`src/rtl/gol_pkg.sv`:
```
// Shared types for the Game of Life run scheduler: board type, FSM states and halt reasons.
package gol_pkg;

  localparam int GRID_N = 16;

  typedef logic [GRID_N-1:0][GRID_N-1:0] grid_t;

  typedef enum logic [2:0] {
    IDLE  = 3'd0,
    RUN   = 3'd1,
    PAUSE = 3'd2,
    HALT  = 3'd3
  } sched_state_t;

  typedef enum logic [1:0] {
    HR_NONE    = 2'd0,
    HR_EXTINCT = 2'd1,
    HR_STILL   = 2'd2,
    HR_OSC2    = 2'd3
  } halt_reason_t;

endpackage

```
`src/rtl/gol_rate_timer.sv`:
```
// Generation period counter: expires every 2^rate_sel run cycles, wraps on expiry.
module gol_rate_timer #(
  parameter int RATE_W = 3
) (
  input  logic              clk,
  input  logic              reset,
  input  logic              clear,
  input  logic              run,
  input  logic [RATE_W-1:0] rate_sel,
  output logic              expire
);
  import gol_pkg::*;

  localparam int CNT_W = (1 << RATE_W) - 1;
  localparam logic [CNT_W-1:0] ONES = '1;

  logic [CNT_W-1:0] count;
  logic [CNT_W-1:0] limit;

  // >= rather than == so that lowering rate_sel below the current count expires at once
  always_comb begin
    limit  = ONES >> (RATE_W'(CNT_W) - rate_sel);
    expire = run && (count >= limit);
  end

  always_ff @(posedge clk or posedge reset) begin
    if (reset) begin
      count <= '0;
    end else if (clear) begin
      count <= '0;
    end else if (run) begin
      count <= expire ? '0 : count + 1'b1;
    end
  end

endmodule

```
`src/rtl/gol_run_scheduler.sv`:
```
// Run controller for the Game of Life grid: setup/run/pause/step/halt with auto-halt detection.
// Optional blinker (period-2) halt check enabled by defining GOL_PERIOD2_DETECT_EN.
module gol_run_scheduler #(
  parameter int GRID_N = 16,
  parameter int GEN_W  = 16,
  parameter int RATE_W = 3
) (
  input  logic                          clk,
  input  logic                          reset,
  input  logic                          start,
  input  logic                          pause,
  input  logic                          step_req,
  input  logic [RATE_W-1:0]             rate_sel,
  input  logic [GRID_N-1:0][GRID_N-1:0] grid,
  input  logic [GRID_N-1:0][GRID_N-1:0] grid_next,
  output logic                          enable_update,
  output logic [2:0]                    state,
  output logic [GEN_W-1:0]              generation,
  output logic                          halted,
  output logic [1:0]                    halt_reason
);
  import gol_pkg::*;

  sched_state_t state_q, state_d;
  halt_reason_t reason_q, reason_d;
  logic [GEN_W-1:0] gen_q;
  logic start_q, step_q;
  logic start_rise, step_rise;
  logic expire, tmr_run, tmr_clear;
  logic decide, run_start;
  logic extinct, still, osc2;

  assign start_rise = start && !start_q;
  assign step_rise  = step_req && !step_q;
  assign tmr_run    = (state_q == RUN) && start && !pause;
  assign tmr_clear  = (state_q != RUN);
  assign extinct    = (grid == '0);
  assign still      = (grid_next == grid);

  gol_rate_timer #(.RATE_W(RATE_W)) u_timer (
    .clk      (clk),
    .reset    (reset),
    .clear    (tmr_clear),
    .run      (tmr_run),
    .rate_sel (rate_sel),
    .expire   (expire)
  );

`ifdef GOL_PERIOD2_DETECT_EN
  logic [GRID_N-1:0][GRID_N-1:0] prev_grid;

  assign osc2 = (gen_q >= GEN_W'(2)) && (grid_next == prev_grid);

  always_ff @(posedge clk or posedge reset) begin
    if (reset) begin
      prev_grid <= '0;
    end else if (run_start) begin
      prev_grid <= '0;
    end else if (enable_update) begin
      prev_grid <= grid;
    end
  end
`else
  assign osc2 = 1'b0;
`endif

  // start low beats everything; pause beats a same-cycle expiry
  always_comb begin
    state_d       = state_q;
    reason_d      = reason_q;
    enable_update = 1'b0;
    decide        = 1'b0;
    run_start     = 1'b0;
    case (state_q)
      IDLE: begin
        if (start_rise) begin
          state_d   = RUN;
          reason_d  = HR_NONE;
          run_start = 1'b1;
        end
      end
      RUN: begin
        if (!start)      state_d = IDLE;
        else if (pause)  state_d = PAUSE;
        else if (expire) decide  = 1'b1;
      end
      PAUSE: begin
        if (!start)         state_d = IDLE;
        else if (step_rise) decide  = 1'b1;
        else if (!pause)    state_d = RUN;
      end
      HALT: begin
        if (!start) state_d = IDLE;
      end
      default: state_d = IDLE;
    endcase
    if (decide) begin
      if (extinct) begin
        state_d  = HALT;
        reason_d = HR_EXTINCT;
      end else if (still) begin
        state_d  = HALT;
        reason_d = HR_STILL;
      end else if (osc2) begin
        state_d  = HALT;
        reason_d = HR_OSC2;
      end else begin
        enable_update = 1'b1;
      end
    end
  end

  always_ff @(posedge clk or posedge reset) begin
    if (reset) begin
      state_q  <= IDLE;
      reason_q <= HR_NONE;
      gen_q    <= '0;
      start_q  <= 1'b0;
      step_q   <= 1'b0;
    end else begin
      state_q  <= state_d;
      reason_q <= reason_d;
      start_q  <= start;
      step_q   <= step_req;
      if (run_start) begin
        gen_q <= '0;
      end else if (enable_update && (gen_q != '1)) begin
        gen_q <= gen_q + 1'b1;
      end
    end
  end

  assign state       = state_q;
  assign generation  = gen_q;
  assign halted      = (state_q == HALT);
  assign halt_reason = reason_q;

endmodule

```
`config.mk`:
```
export PLATFORM = ihp-sg13g2
export DESIGN_NAME = gol_run_scheduler
export DESIGN_NICKNAME = d
export VERILOG_FILES = /design/src/rtl/gol_pkg.sv /design/src/rtl/gol_rate_timer.sv /design/src/rtl/gol_run_scheduler.sv
export SDC_FILE = /design/constraint.sdc
export NUM_CORES = 1
export LEC_CHECK = 0
export BUFFER_PORTS_ARGS = -buffer_cell sg13g2_buf_4
export CELL_PAD_IN_SITES_DETAIL_PLACEMENT = 2
export CELL_PAD_IN_SITES_GLOBAL_PLACEMENT = 2
export CORE_MARGIN = 18
export CORE_UTILIZATION = 20
export DETAILED_ROUTE_END_ITERATION = 16
export MAX_ROUTING_LAYER = Metal4
export PLACE_DENSITY_LB_ADDON = 0.15
export SLEW_MARGIN = 30
export SYNTH_ARGS = -nofsm -noshare
export SYNTH_HDL_FRONTEND = slang
export SYNTH_SLANG_ARGS = --single-unit
```
`constraint.sdc`:
```
create_clock -name clk -period 1.9 [get_ports clk]
set_input_delay 0.38 -clock clk [delete_from_list [all_inputs] [get_ports clk]]
set_output_delay 0.38 -clock clk [all_outputs]
set_load 0.02 [all_outputs]
```
**After elaboration in Yosys (flattened, before gate mapping)**

Index checks and enable logic that the tools add are counted.

- Shifts and indexed selects: 1
- Divide/modulo/power cells: 0
- Order comparisons: 1
- Multipliers: 0
- Mux-type cells: 32
- Add/sub/neg operators: 3
- Reductions and logical operators: 13
- Bitwise gates (word level): 0
- Equality and inequality tests: 6

Operators by type and width:

| cell | count |
|---|---|
| 256-bit == test | 1 |
| 256-bit logical NOT | 1 |
| 16-bit two-way mux | 2 |
| 3-bit two-way mux | 10 |
| 7-bit two-way mux | 3 |
| 16-bit by 1-bit adder with 16-bit output, second input constant | 1 |
| 16-bit != test, second input constant | 1 |
| 3-bit one-hot mux with 4 select lines | 1 |
| 1-bit two-way mux | 10 |
| 2-bit two-way mux | 5 |
| 7-bit by 1-bit adder with 7-bit output, second input constant | 1 |
| 7-bit greater-or-equal comparator | 1 |
| 7-bit by 3-bit right shift with 7-bit output, first input constant | 1 |
| 3-bit by 2-bit == test with 1-bit output, second input constant | 2 |
| 1-bit logical AND | 6 |
| 2-bit nonzero test | 2 |
| 3-bit by 1-bit == test with 1-bit output, second input constant | 1 |
| 1-bit logical NOT | 3 |
| 3-bit logical NOT | 1 |
| 3-bit by 1-bit != test with 1-bit output, second input constant | 1 |
| 3-bit subtractor, first input constant | 1 |
| 1-bit one-hot mux with 2 select lines | 1 |

- Memory bits (writable): 0
- Memories: 0
- Register bits: 30
- Output and inout port bits: 23
- Bits in latches: 0
- Logic and storage cells: 62
- Input bits: 520
- ROM bits: 0

**Depth between registers and ports, before layout**

Gate-level depths: netlist of run 1.

- Depth after elaboration: 12
- Depth in mapped cells: 12
- Depth with buffers taken out: 9

**Cells and area by module**

A second synthesis of run 1 with hierarchy kept.

- Cell total of the unflattened synthesis: 730
- Area total of the unflattened synthesis: 9316.2 um^2

By module, submodules not included:

| module | cells each | area each (um^2) | seq. area each (um^2) | times used |
|---|---|---|---|---|
| gol_run_scheduler | 663 | 8360.1 | 1077.8 | 1 |
| gol_rate_timer | 67 | 956.1 | 342.9 | 1 |

**Worst setup path after synthesis of run 1**

No wires, ideal clock.

- Kind: input-to-output
- From: input grid[177] (netlist bit)
- To: output enable_update
- Required time: 1.520 ns
- Stages: 9
- Setup slack: 0.081 ns
- Data arrival time: 1.439 ns
- Buffers on the path: 2
- Cell sequence: xor2_1 > nor4_1 > nand4_1 > nor4_1 > nand4_1 > o21ai_1 > buf_4 > inv_2 > buf_8

- Word-level cells in the longest chain between the ends: 4
- Elaborated cells between the ends (all ways): 5
- Classes of those cells: 1 x eq/ne; 3 x mux; 1 x reduce/logical

Ends and longest elaborated chain:

| element | line | text |
|---|---|---|
| start: declaration | gol_run_scheduler.sv:14 | `input logic [GRID_N-1:0][GRID_N-1:0] grid,` |
| 256-bit == test | gol_run_scheduler.sv:38 | `assign still = (grid_next == grid);` |
| 1-bit two-way mux | gol_run_scheduler.sv:101 | `end else if (still) begin` |
| 1-bit two-way mux * | gol_run_scheduler.sv:98 | `if (extinct) begin` |
| 1-bit two-way mux * | gol_run_scheduler.sv:97 | `if (decide) begin` |
| end: declaration | gol_run_scheduler.sv:16 | `output logic enable_update,` |

Every way passes the cells marked *; elsewhere a longest branch is shown, timed or not.

**Worst setup path after layout of run 1**

- From: input grid[152] (netlist bit)
- To: output enable_update

The elaborated chain is that of the path after synthesis.

==> impl_metrics.tcl, run 1 <==
set metrics [dict create \
    fin_hold_ws_ns 0.2957 \
    dp.cells 1484 \
    dieArea_um2 62090 \
    vias_per_cell 5.696 \
    r2r_slack_ns -0.11 \
    hold-path-endpoint "step_q" \
    drt-initial-drc-count 512 \
    finalSetupViolations 17 \
    synth_cells 708 \
    crit_chain "buf_4, nor4_1, buf_2, nand4_1, nor4_1, and4_2, a221oi_1, o21ai_1, buf_2, inv_4, buf_8" \
    fillers 3116 \
    drv_fanout 0 \
    status "complete, but fails checks" \
    crit_family "simple AND/OR/NAND/NOR gates" \
    tap_cells 0 \
    io_buffer_count 541 \
    rr_worst_depth 11 \
    cts-root-buf "buf_8" \
    cts_hold_buf 0 \
    grt_pass1_wl_mm 94.85 \
    endpoint_kind "primary output" \
    drc 0 \
    antennaDiodeCount 0 \
    holdCritPathClass "primary input to flop" \
    hold_path_depth 1 \
    max_stage_delay_ns 0.36 \
    syn_to_final_growth_pct 115.8 \
    finalCritPeriodShare_pct 125.8 \
    critPathSlowestCell "nor4_1" \
    path_max_fanout 2 \
    period_needed_ns 2.390 \
    hold_viol_final 0 \
    chipHeight_um 249.2 \
    nNetsFinal 2019 \
    worst_pin_slew_ns 0.4241 \
    placed_area_um2 18930 \
    reg2reg_to "generation[11]" \
    leakagePower_nw 1715 \
    wl_per_cell_um 47.71 \
    maxCapViolations 0 \
    clock_skew_ns 0.004796 \
    die-width_um 249.2 \
    powerDensity_nw_per_um2 139.9 \
    crit_start "grid[152]" \
    ys_types 33 \
    grt_use_total_pct 20.68 \
    max_slew_margin_pct 83.09 \
    dpl.hpwl_mm 67.31 \
    final_cells 1500 \
    grt_max_degree 9 \
    yosys_warnings 1 \
    grt_pass1_vias 9698 \
    violations "setup timing" \
    cts.clk_slew.worst_paths_ns 0.03 \
    layout_common_cells "buf_4 (549), buf_1 (163), xor2_1 (135)" \
    finalSetupTns_ns -5.671 \
    vias 8544 \
    ios 543 \
    critPathArrivalTime_ns 2.01 \
    syn_nets 1228 \
    gp_congestion 0.8140 \
    grt_overflow 0 \
    synth-seq-cells 29 \
    fmax_mhz 418.5 \
    start_kind "primary input" \
    mostFrequentLayoutCell "buf_4" \
    cts_made_buffers 9 \
    core-area_um2 45010 \
    design_area_um2 19610 \
    clock_latency_ns 0.17 \
    rows 56 \
    antenna_found_initial 0 \
    drive_gt1_share_pct 45.27 \
    ys_seq_area_share_pct 15.63 \
    multi_input_area_um2 7542 \
    rsz0062_at_grt "yes" \
    report.final.slew_viol_count 0 \
    required_ns 1.52 \
    cts_tree "done" \
    start_util_pct 20.19 \
    synth_area_um2 9088 \
    drt_wl_total_mm 71.57 \
    register_area_um2 1421 \
    min_from "step_req" \
    ir_worst_vdd_v 0.007891 \
    crit_buf_inv 5 \
    htreeDepth 3 \
    dr.pass1.iters 5 \
    post_synth.cell_area_avg_um2 12.84 \
    r2r_start "u_timer.count[2]" \
    cts.path.max_buffers 2 \
    power_mw 2.745 \
    numClockSinks 29 \
    setup_slack_ns -0.4896 \
    antenna_left 0 \
    path_class "primary input to primary output" \
]
-- state kept, by name (all words and copies together), names as in the netlist --
| register | cells |
|---|---|
| step_q | 1 |
| state | 2 |
| halt_reason | 2 |
| u_timer.count | 7 |
| generation | 16 |
| start_q | 1 |
-- metal layers --
| metal | vias up | wire length, um | global-route usage [%] |
|---|---|---|---|
| Metal3 | 173 | 33710 | 25.25 |
| Metal2 | 4183 | 35890 | 35.02 |
| Metal4 | 0 | 1961 | 0.5201 |
| Metal5 | - | 0 | - |
| Metal1 | 4188 | - | - |
-- worst max path at each step --
| stage | end | slack [ns] | depth (start not counted) |
|---|---|---|---|
| after floorplan | enable_update | 0.08 | 9 |
| after global placement | enable_update | -0.77 | 12 |
| after detailed placement | enable_update | -0.77 | 12 |
| after CTS | enable_update | -0.40 | 12 |
| after global routing | enable_update | -0.54 | 12 |
| final | enable_update | -0.49 | 11 |
-- cells in the mapped netlist --
cell type / count / share of area [%]
xor2_1: 135 / 22
nor4_1: 122 / 15
xnor2_1: 81 / 13
nand4_1: 63 / 7.5
inv_1: 50 / 3.0
nor2b_1: 33 / 3.3
nor2_1: 32 / 2.6
dfrbpq_1: 29 / 16
nand2b_1: 25 / 2.5
o21ai_1: 20 / 2.0
a22oi_1: 15 / 1.8
and2_1: 12 / 1.2
mux2_1: 11 / 2.2
nand3_1: 11 / 1.1
a21oi_1: 10 / 1.0
and4_1: 10 / 1.6
nand2_1: 10 / 0.80
buf_1: 9 / 0.72
nor3_1: 6 / 0.60
a21o_1: 5 / 0.70
buf_2: 3 / 0.30
buf_4: 3 / 0.48
a221oi_1: 2 / 0.32
or2_1: 2 / 0.20
and3_1: 1 / 0.14
and4_2: 1 / 0.18
buf_8: 1 / 0.26
inv_2: 1 / 0.080
nand3b_1: 1 / 0.14
nor2_2: 1 / 0.12
nor4_2: 1 / 0.24
or3_1: 1 / 0.14
tielo: 1 / 0.080
-- per-stage QoR --
| step | utilization, % | setup slack (ns) |
|---|---|---|
| global placement | 42.05 | -0.7700 |
| floorplan | - | 0.08051 |
| global route | 43.57 | -0.5429 |
| finish | 43.57 | -0.4896 |
| detailed placement | 42.05 | -0.7652 |
| CTS | 43.28 | -0.4003 |
-- where the power goes --
| part | total, mW | internal [mW] | switching (mW) |
|---|---|---|---|
| Combinational | 1.35 | 0.820 | 0.529 |
| Clock | 0.558 | 0.351 | 0.205 |
| Sequential | 0.838 | 0.833 | 0.00506 |
| Total | 2.74 | 2.00 | 0.739 |
-- timing repair --
| action | 4_1_cts | 5_1_grt |
|---|---|---|
| setup buffers | 3 | 8 |
| endpoints found under the setup margin | 21 | 21 |
| pin swaps | 15 | 19 |
| resized for setup | 30 | 16 |
-- logic make-up (layout without fill, tap and decap cells) --
logic type | Yosys count | in the layout | share of synthesized area [%]
AOI/OAI and AO/OA | 52 | 52 | 5.804
xor gates and xnor gates | 216 | 216 | 34.50
buffers and inverters | 67 | 859 | 4.832
DFF | 29 | 29 | 15.63
muxes | 11 | 11 | 2.196
other | 1 | 1 | 0.07986
and+or+nand+nor | 332 | 332 | 36.96
-- cell type report --
| class | instances | area share [%] |
|---|---|---|
| Tie cell | 1 | 0.03700 |
| Clock buffer | 9 | 1.082 |
| Sequential cell | 29 | 7.243 |
| Timing Repair Buffer | 796 | 51.66 |
| Clock inverter | 3 | 0.08326 |
| Inverter | 51 | 1.443 |
| Multi-Input combinational cell | 611 | 38.46 |
Power figures use the tool's default switching activity.
==> inputs of run 2 (changes only) <==
--- a/config.mk
+++ b/config.mk
@@ -5,12 +5,12 @@
 export SDC_FILE = /design/constraint.sdc
 export NUM_CORES = 1
 export LEC_CHECK = 0
-export BUFFER_PORTS_ARGS = -buffer_cell sg13g2_buf_4
 export CELL_PAD_IN_SITES_DETAIL_PLACEMENT = 2
 export CELL_PAD_IN_SITES_GLOBAL_PLACEMENT = 2
 export CORE_MARGIN = 18
-export CORE_UTILIZATION = 20
+export CORE_UTILIZATION = 33
 export DETAILED_ROUTE_END_ITERATION = 16
+export DONT_BUFFER_PORTS = 1
 export MAX_ROUTING_LAYER = Metal4
 export PLACE_DENSITY_LB_ADDON = 0.15
 export SLEW_MARGIN = 30
==> run 2 against run 1 <==
  * Maximum frequency grew 12%
  * Die area shrank 34%
  * Clock skew shrank 0.0024 ns
  * Power shrank 32%
  * Routed wire length shrank 25%
  * First-iteration DRC count shrank 7.8%
  * Clock power shrank 3.9%
  * Via count shrank 27%
  * Flip-flop and latch count is the same
  * The run still ends with setup timing unresolved
  * Critical path depth shrank 2
  * Hold slack lost 0.057 ns
  * Sequential power is essentially flat
==> impl_metrics.tcl, run 2 (synthesized netlist as in run 1, its figures left out) <==
set metrics [dict create \
    min_from "step_req" \
    crit_family "simple AND/OR/NAND/NOR gates" \
    power_frac_comb_pct 26.8 \
    rr_worst_depth 10 \
    internal_power_mw 1.428 \
    grt_pass1_wl_mm 70.63 \
    grt_max_degree 9 \
    antennaDiodeCount 0 \
    drv_fanout 0 \
    multi_input_area_um2 7290 \
    grt_pass1_vias 6657 \
    maxCapViolations 0 \
    cts.path.max_buffers 2 \
    vias_per_cell 7.893 \
    cts_made_buffers 9 \
    path_class "primary input to primary output" \
    max_stage_delay_ns 0.27 \
    start_kind "primary input" \
    dp_slack_ns -0.7093 \
    mostFrequentLayoutCell "xor2_1" \
    setup_slack_ns -0.2375 \
    grt_use_total_pct 23.48 \
    ios 543 \
    vias 6275 \
    worst_pin_slew_ns 0.4295 \
    die-width_um 202.0 \
    clock_skew_ns 0.002419 \
    crit_buf_inv 3 \
    numClockSinks 29 \
    critPathSlowestCell "nor4_1" \
    crit_cells 9 \
    htreeDepth 3 \
    hold_viol_final 0 \
    wl_per_cell_um 67.95 \
    drt_wl_total_mm 54.02 \
    max_slew_margin_pct 82.87 \
    drive_gt1_share_pct 9.182 \
    endpoint_kind "primary output" \
    crit_start "grid[106]" \
    cts-root-buf "buf_8" \
    antenna_left 0 \
    holdCritPathClass "primary input to flop" \
    syn_to_final_growth_pct 10.24 \
    switching_share_pct 23.72 \
    tap_cells 0 \
    gp_congestion 0.9628 \
    final_cells 795 \
    period_needed_ns 2.137 \
    violations "setup timing" \
    clock_latency_ns 0.17 \
    placed_area_um2 9676 \
    dpl.hpwl_mm 50.94 \
    reg2reg_to "generation[6]" \
    powerDensity_nw_per_um2 187.0 \
    critPathArrivalTime_ns 1.76 \
    r2r_slack_ns 0.08 \
    power.share.clock_pct 28.6 \
    cts.clk_slew.worst_paths_ns 0.02 \
    drc 0 \
    p_sw_mw 0.4443 \
    leakagePower_nw 1061 \
    start_util_pct 33.76 \
    fillers 1946 \
    nNetsFinal 1314 \
    dieArea_um2 40780 \
    cts_tree "done" \
    cts_hold_buf 0 \
    crit_end "enable_update" \
    dr.pass1.iters 4 \
    finalSetupViolations 16 \
    pwr-share-seq_pct 44.5 \
    crit_chain "xor2_1, nor4_1, buf_2, nand4_1, nor4_2, nand4_1, o21ai_1, buf_2, inv_8" \
    register_area_um2 1421 \
    ir_worst_vdd_v 0.002068 \
    postLayoutCoreUtil_pct 37.22 \
    chipHeight_um 202.0 \
    largest_register_ffs 16 \
    report.final.slew_viol_count 0 \
    status "complete, but fails checks" \
    path_max_fanout 8 \
    finalCritPeriodShare_pct 112.5 \
    r2r_start "u_timer.count[3]" \
    fmax_mhz 467.8 \
    layout_common_cells "xor2_1 (135), nor4_1 (116), xnor2_1 (81)" \
    antenna_found_initial 0 \
    drt-initial-drc-count 472 \
    io_buffer_count 0 \
    design_area_um2 10020 \
    power_mw 1.874 \
    core-area_um2 26920 \
    required_ns 1.52 \
    rows 43 \
    rsz0062_at_grt "yes" \
    dp.cells 781 \
    grt_overflow 0 \
]
-- run 2: metrics by stage --
step	hold slack, ns	TNS (ns)
2_1_floorplan	0.3194	0
3_3_place_gp	0.3411	-11.72
3_5_place_dp	0.3466	-12.72
4_1_cts	0.2299	-3.138
5_1_grt	0.2208	-3.986
6_report	0.2385	-2.176
-- run 2: worst min path at each step --
stage | depth (start not counted) | to | slack, ns
final | 0 | step_q | 0.24
after global routing | 0 | step_q | 0.22
after CTS | 0 | step_q | 0.23
after detailed placement | 2 | u_timer.count[6] | 0.35
after global placement | 2 | u_timer.count[6] | 0.34
after floorplan | 2 | u_timer.count[6] | 0.32
-- run 2: final cells by class --
type / count / share of cell area [%]
multi-input cells: 611 / 72.76
inverters: 51 / 2.898
clock inverters: 3 / 0.1630
tie cells: 1 / 0.07244
repair buffers: 91 / 7.805
clock buffers: 9 / 2.119
flip-flops and latches: 29 / 14.18
-- run 2: power by group through the flow --
stage / logic [mW] / registers [mW] / clock network (mW)
final: 0.503 / 0.835 / 0.536
after CTS: 0.493 / 0.834 / 0.539
after floorplan: 0.321 / 0.844 / 0
after detailed placement: 0.486 / 0.841 / 0
after global placement: 0.478 / 0.841 / 0
after global routing: 0.537 / 0.835 / 0.563
-- run 2: repair_timing --
action                                  in CTS  in global routing
pin swaps                                    5                  9
resized for setup                            5                  7
endpoints found under the setup margin      21                 18
setup buffers                                1                  1
-- run 2: layer usage --
| metal | share of wire [%] | routed length, um | track usage (%) |
|---|---|---|---|
| Metal2 | 50 | 26810 | 41.34 |
| Metal3 | 46 | 24580 | 26.96 |
| Metal4 | 4.9 | 2622 | 1.093 |
| Metal5 | 0 | 0 | - |
-- run 2: worst register-to-register path, stage by stage (launching register included) --
cell and delay (ns):
dfrbpq_1 0.18, nand4_1 0.16, nor3_1 0.16, o21ai_1 0.12
and4_1 0.13, a221oi_1 0.19, o21ai_1 0.07, buf_2 0.11
buf_1 0.16, nor4_1 0.22, mux2_1 0.20
==> inputs of run 3 (changes only) <==
--- a/config.mk
+++ b/config.mk
@@ -13,6 +13,7 @@
 export DONT_BUFFER_PORTS = 1
 export MAX_ROUTING_LAYER = Metal4
 export PLACE_DENSITY_LB_ADDON = 0.15
+export SETUP_SLACK_MARGIN = 0.2
 export SLEW_MARGIN = 30
 export SYNTH_ARGS = -nofsm -noshare
 export SYNTH_HDL_FRONTEND = slang
==> run 3 against run 2 <==
  * Register-to-register slack got worse by 0.07 ns
  * Non-clock buffer count rose by 1
  * Combinational power rose by 2%
  * Setup slack improved by 0.032 ns
  * Highest routed layer unchanged
  * Clock skew barely moved
  * The flow still finishes with violations (setup timing)
==> impl_metrics.tcl, run 3 (synthesized netlist as in run 1, its figures left out) <==
set metrics [dict create \
    status "complete, but fails checks" \
    violations "setup timing" \
    cts_tree "done" \
    internal_power_mw 1.428 \
    critPathArrivalTime_ns 1.73 \
    grt_pass1_wl_mm 72.19 \
    start_util_pct 33.76 \
    grt_overflow 0 \
    holdCritPathClass "primary input to flop" \
    report.final.slew_viol_count 0 \
    cts.clk_slew.worst_paths_ns 0.03 \
    fillers 1916 \
    antenna_left 0 \
    path_class "primary input to primary output" \
    mostFrequentLayoutCell "xor2_1" \
    grt_use_total_pct 23.97 \
    fmax_mhz 474.9 \
    drt_wl_total_mm 55.29 \
    drt-initial-drc-count 561 \
    power_mw 1.886 \
    p_sw_mw 0.4568 \
    drc 0 \
    dr.pass1.iters 4 \
    core-area_um2 26920 \
    die-width_um 202.0 \
    maxCapViolations 0 \
    worst_pin_slew_ns 0.4058 \
    power.share.clock_pct 28.5 \
    htreeDepth 3 \
    endpoint_kind "primary output" \
    ios 543 \
    rsz0062_at_grt "yes" \
    tap_cells 0 \
    io_buffer_count 0 \
    clock_latency_ns 0.17 \
    design_area_um2 10330 \
    power_frac_comb_pct 27.3 \
    leakagePower_nw 1048 \
    nNetsFinal 1315 \
    grt_pass1_vias 6684 \
    numClockSinks 29 \
    r2r_slack_ns 0.01 \
    start_kind "primary input" \
    period_needed_ns 2.106 \
    layout_common_cells "xor2_1 (135), nor4_1 (86), xnor2_1 (81)" \
    switching_share_pct 24.22 \
    antenna_found_initial 0 \
    dieArea_um2 40780 \
    dpl.hpwl_mm 51.95 \
    path_max_fanout 8 \
    cts.path.max_buffers 2 \
    placed_area_um2 9705 \
    vias 6394 \
    hold_viol_final 0 \
    drv_fanout 0 \
    grt_max_degree 9 \
    max_slew_margin_pct 83.82 \
    ir_worst_vdd_v 0.003204 \
    finalSetupViolations 16 \
    setup_slack_ns -0.2058 \
    antennaDiodeCount 0 \
    cts_made_buffers 9 \
    vias_per_cell 8.033 \
    cts-root-buf "buf_8" \
    drive_gt1_share_pct 11.56 \
    gp_congestion 0.9739 \
    powerDensity_nw_per_um2 182.5 \
    finalCritPeriodShare_pct 110.8 \
    rows 43 \
    largest_register_ffs 16 \
    chipHeight_um 202.0 \
    clock_skew_ns 0.002199 \
    pwr-share-seq_pct 44.3 \
    syn_to_final_growth_pct 13.72 \
    required_ns 1.52 \
    wl_per_cell_um 69.45 \
]
-- run 3: changes by cell type in the layout (fill, tap and decap cells not counted), sizes merged --
cell / previous run / this run
buf: 100 / 101
-- run 3: critical path, cell delays in order --
cell and delay (ns):
nor4_1 0.21, buf_2 0.14, nand4_1 0.12, nor4_1 0.21, buf_2 0.12, and4_1 0.19, a221oi_1 0.08, o21ai_1 0.07
buf_2 0.14, inv_8 0.05
-- run 3: final timing paths --
| kind | startpoint | endpoint | cells after the start |
|---|---|---|---|
| min reg2reg | u_timer.count[6] | u_timer.count[6] | 2 |
| min | step_req | step_q | 0 |
| max reg2reg | u_timer.count[0] | generation[6] | 11 |
| max | grid[249] | enable_update | 10 |
| min in group asynchronous | reset | start_q | 1 |
| max in group asynchronous | reset | generation[13] | 3 |
-- run 3: metrics by stage --
step	util, %	hold slack [ns]	setup WS, ns	setup TNS [ns]	instances
after global routing	38.40	0.2228	-0.2781	-2.521	796
after floorplan	-	0.3194	0.1309	0	708
after global placement	36.06	0.3426	-0.5615	-9.366	780
after detailed placement	36.06	0.3567	-0.5997	-10.13	780
final	38.40	0.2405	-0.2058	-1.348	796
after CTS	37.93	0.2296	-0.2011	-1.020	794
-- run 3: area by class of cell --
type,count,area (um^2),share of cell area (%)
clock buffers,9,212.3,2.054
clock inverters,3,16.33,0.1580
inverters,51,290.3,2.809
multi-input cells,611,7622,73.75
flip-flops and latches,29,1421,13.75
tie cells,1,7.258,0.07022
repair buffers,92,765.7,7.409
-- run 3: per-layer routing --
metal	vias to the layer above	wire, um	global-route usage [%]
Metal3	296	24600	27.32
Metal4	0	2724	1.104
Metal5	-	0	-
Metal2	3340	27960	42.48
Metal1	2758	-	-
-- run 3: what timing repair did --
| action | CTS | global route |
|---|---|---|
| hold buffers | 0 | 0 |
| endpoints found under the hold margin | 0 | 0 |
| endpoints found under the setup margin | 21 | 21 |
| resized for setup | 25 | 13 |
| setup buffers | 2 | 2 |
| pin swaps | 7 | 10 |
-- run 3: power by group through the flow --
stage                     registers (mW)  clock network, mW  logic, mW
after floorplan                    0.844                  0      0.322
after detailed placement           0.841                  0      0.491
after global placement             0.841                  0      0.482
final                              0.835              0.537      0.514
after CTS                          0.834              0.543      0.503
after global routing               0.835              0.567      0.550
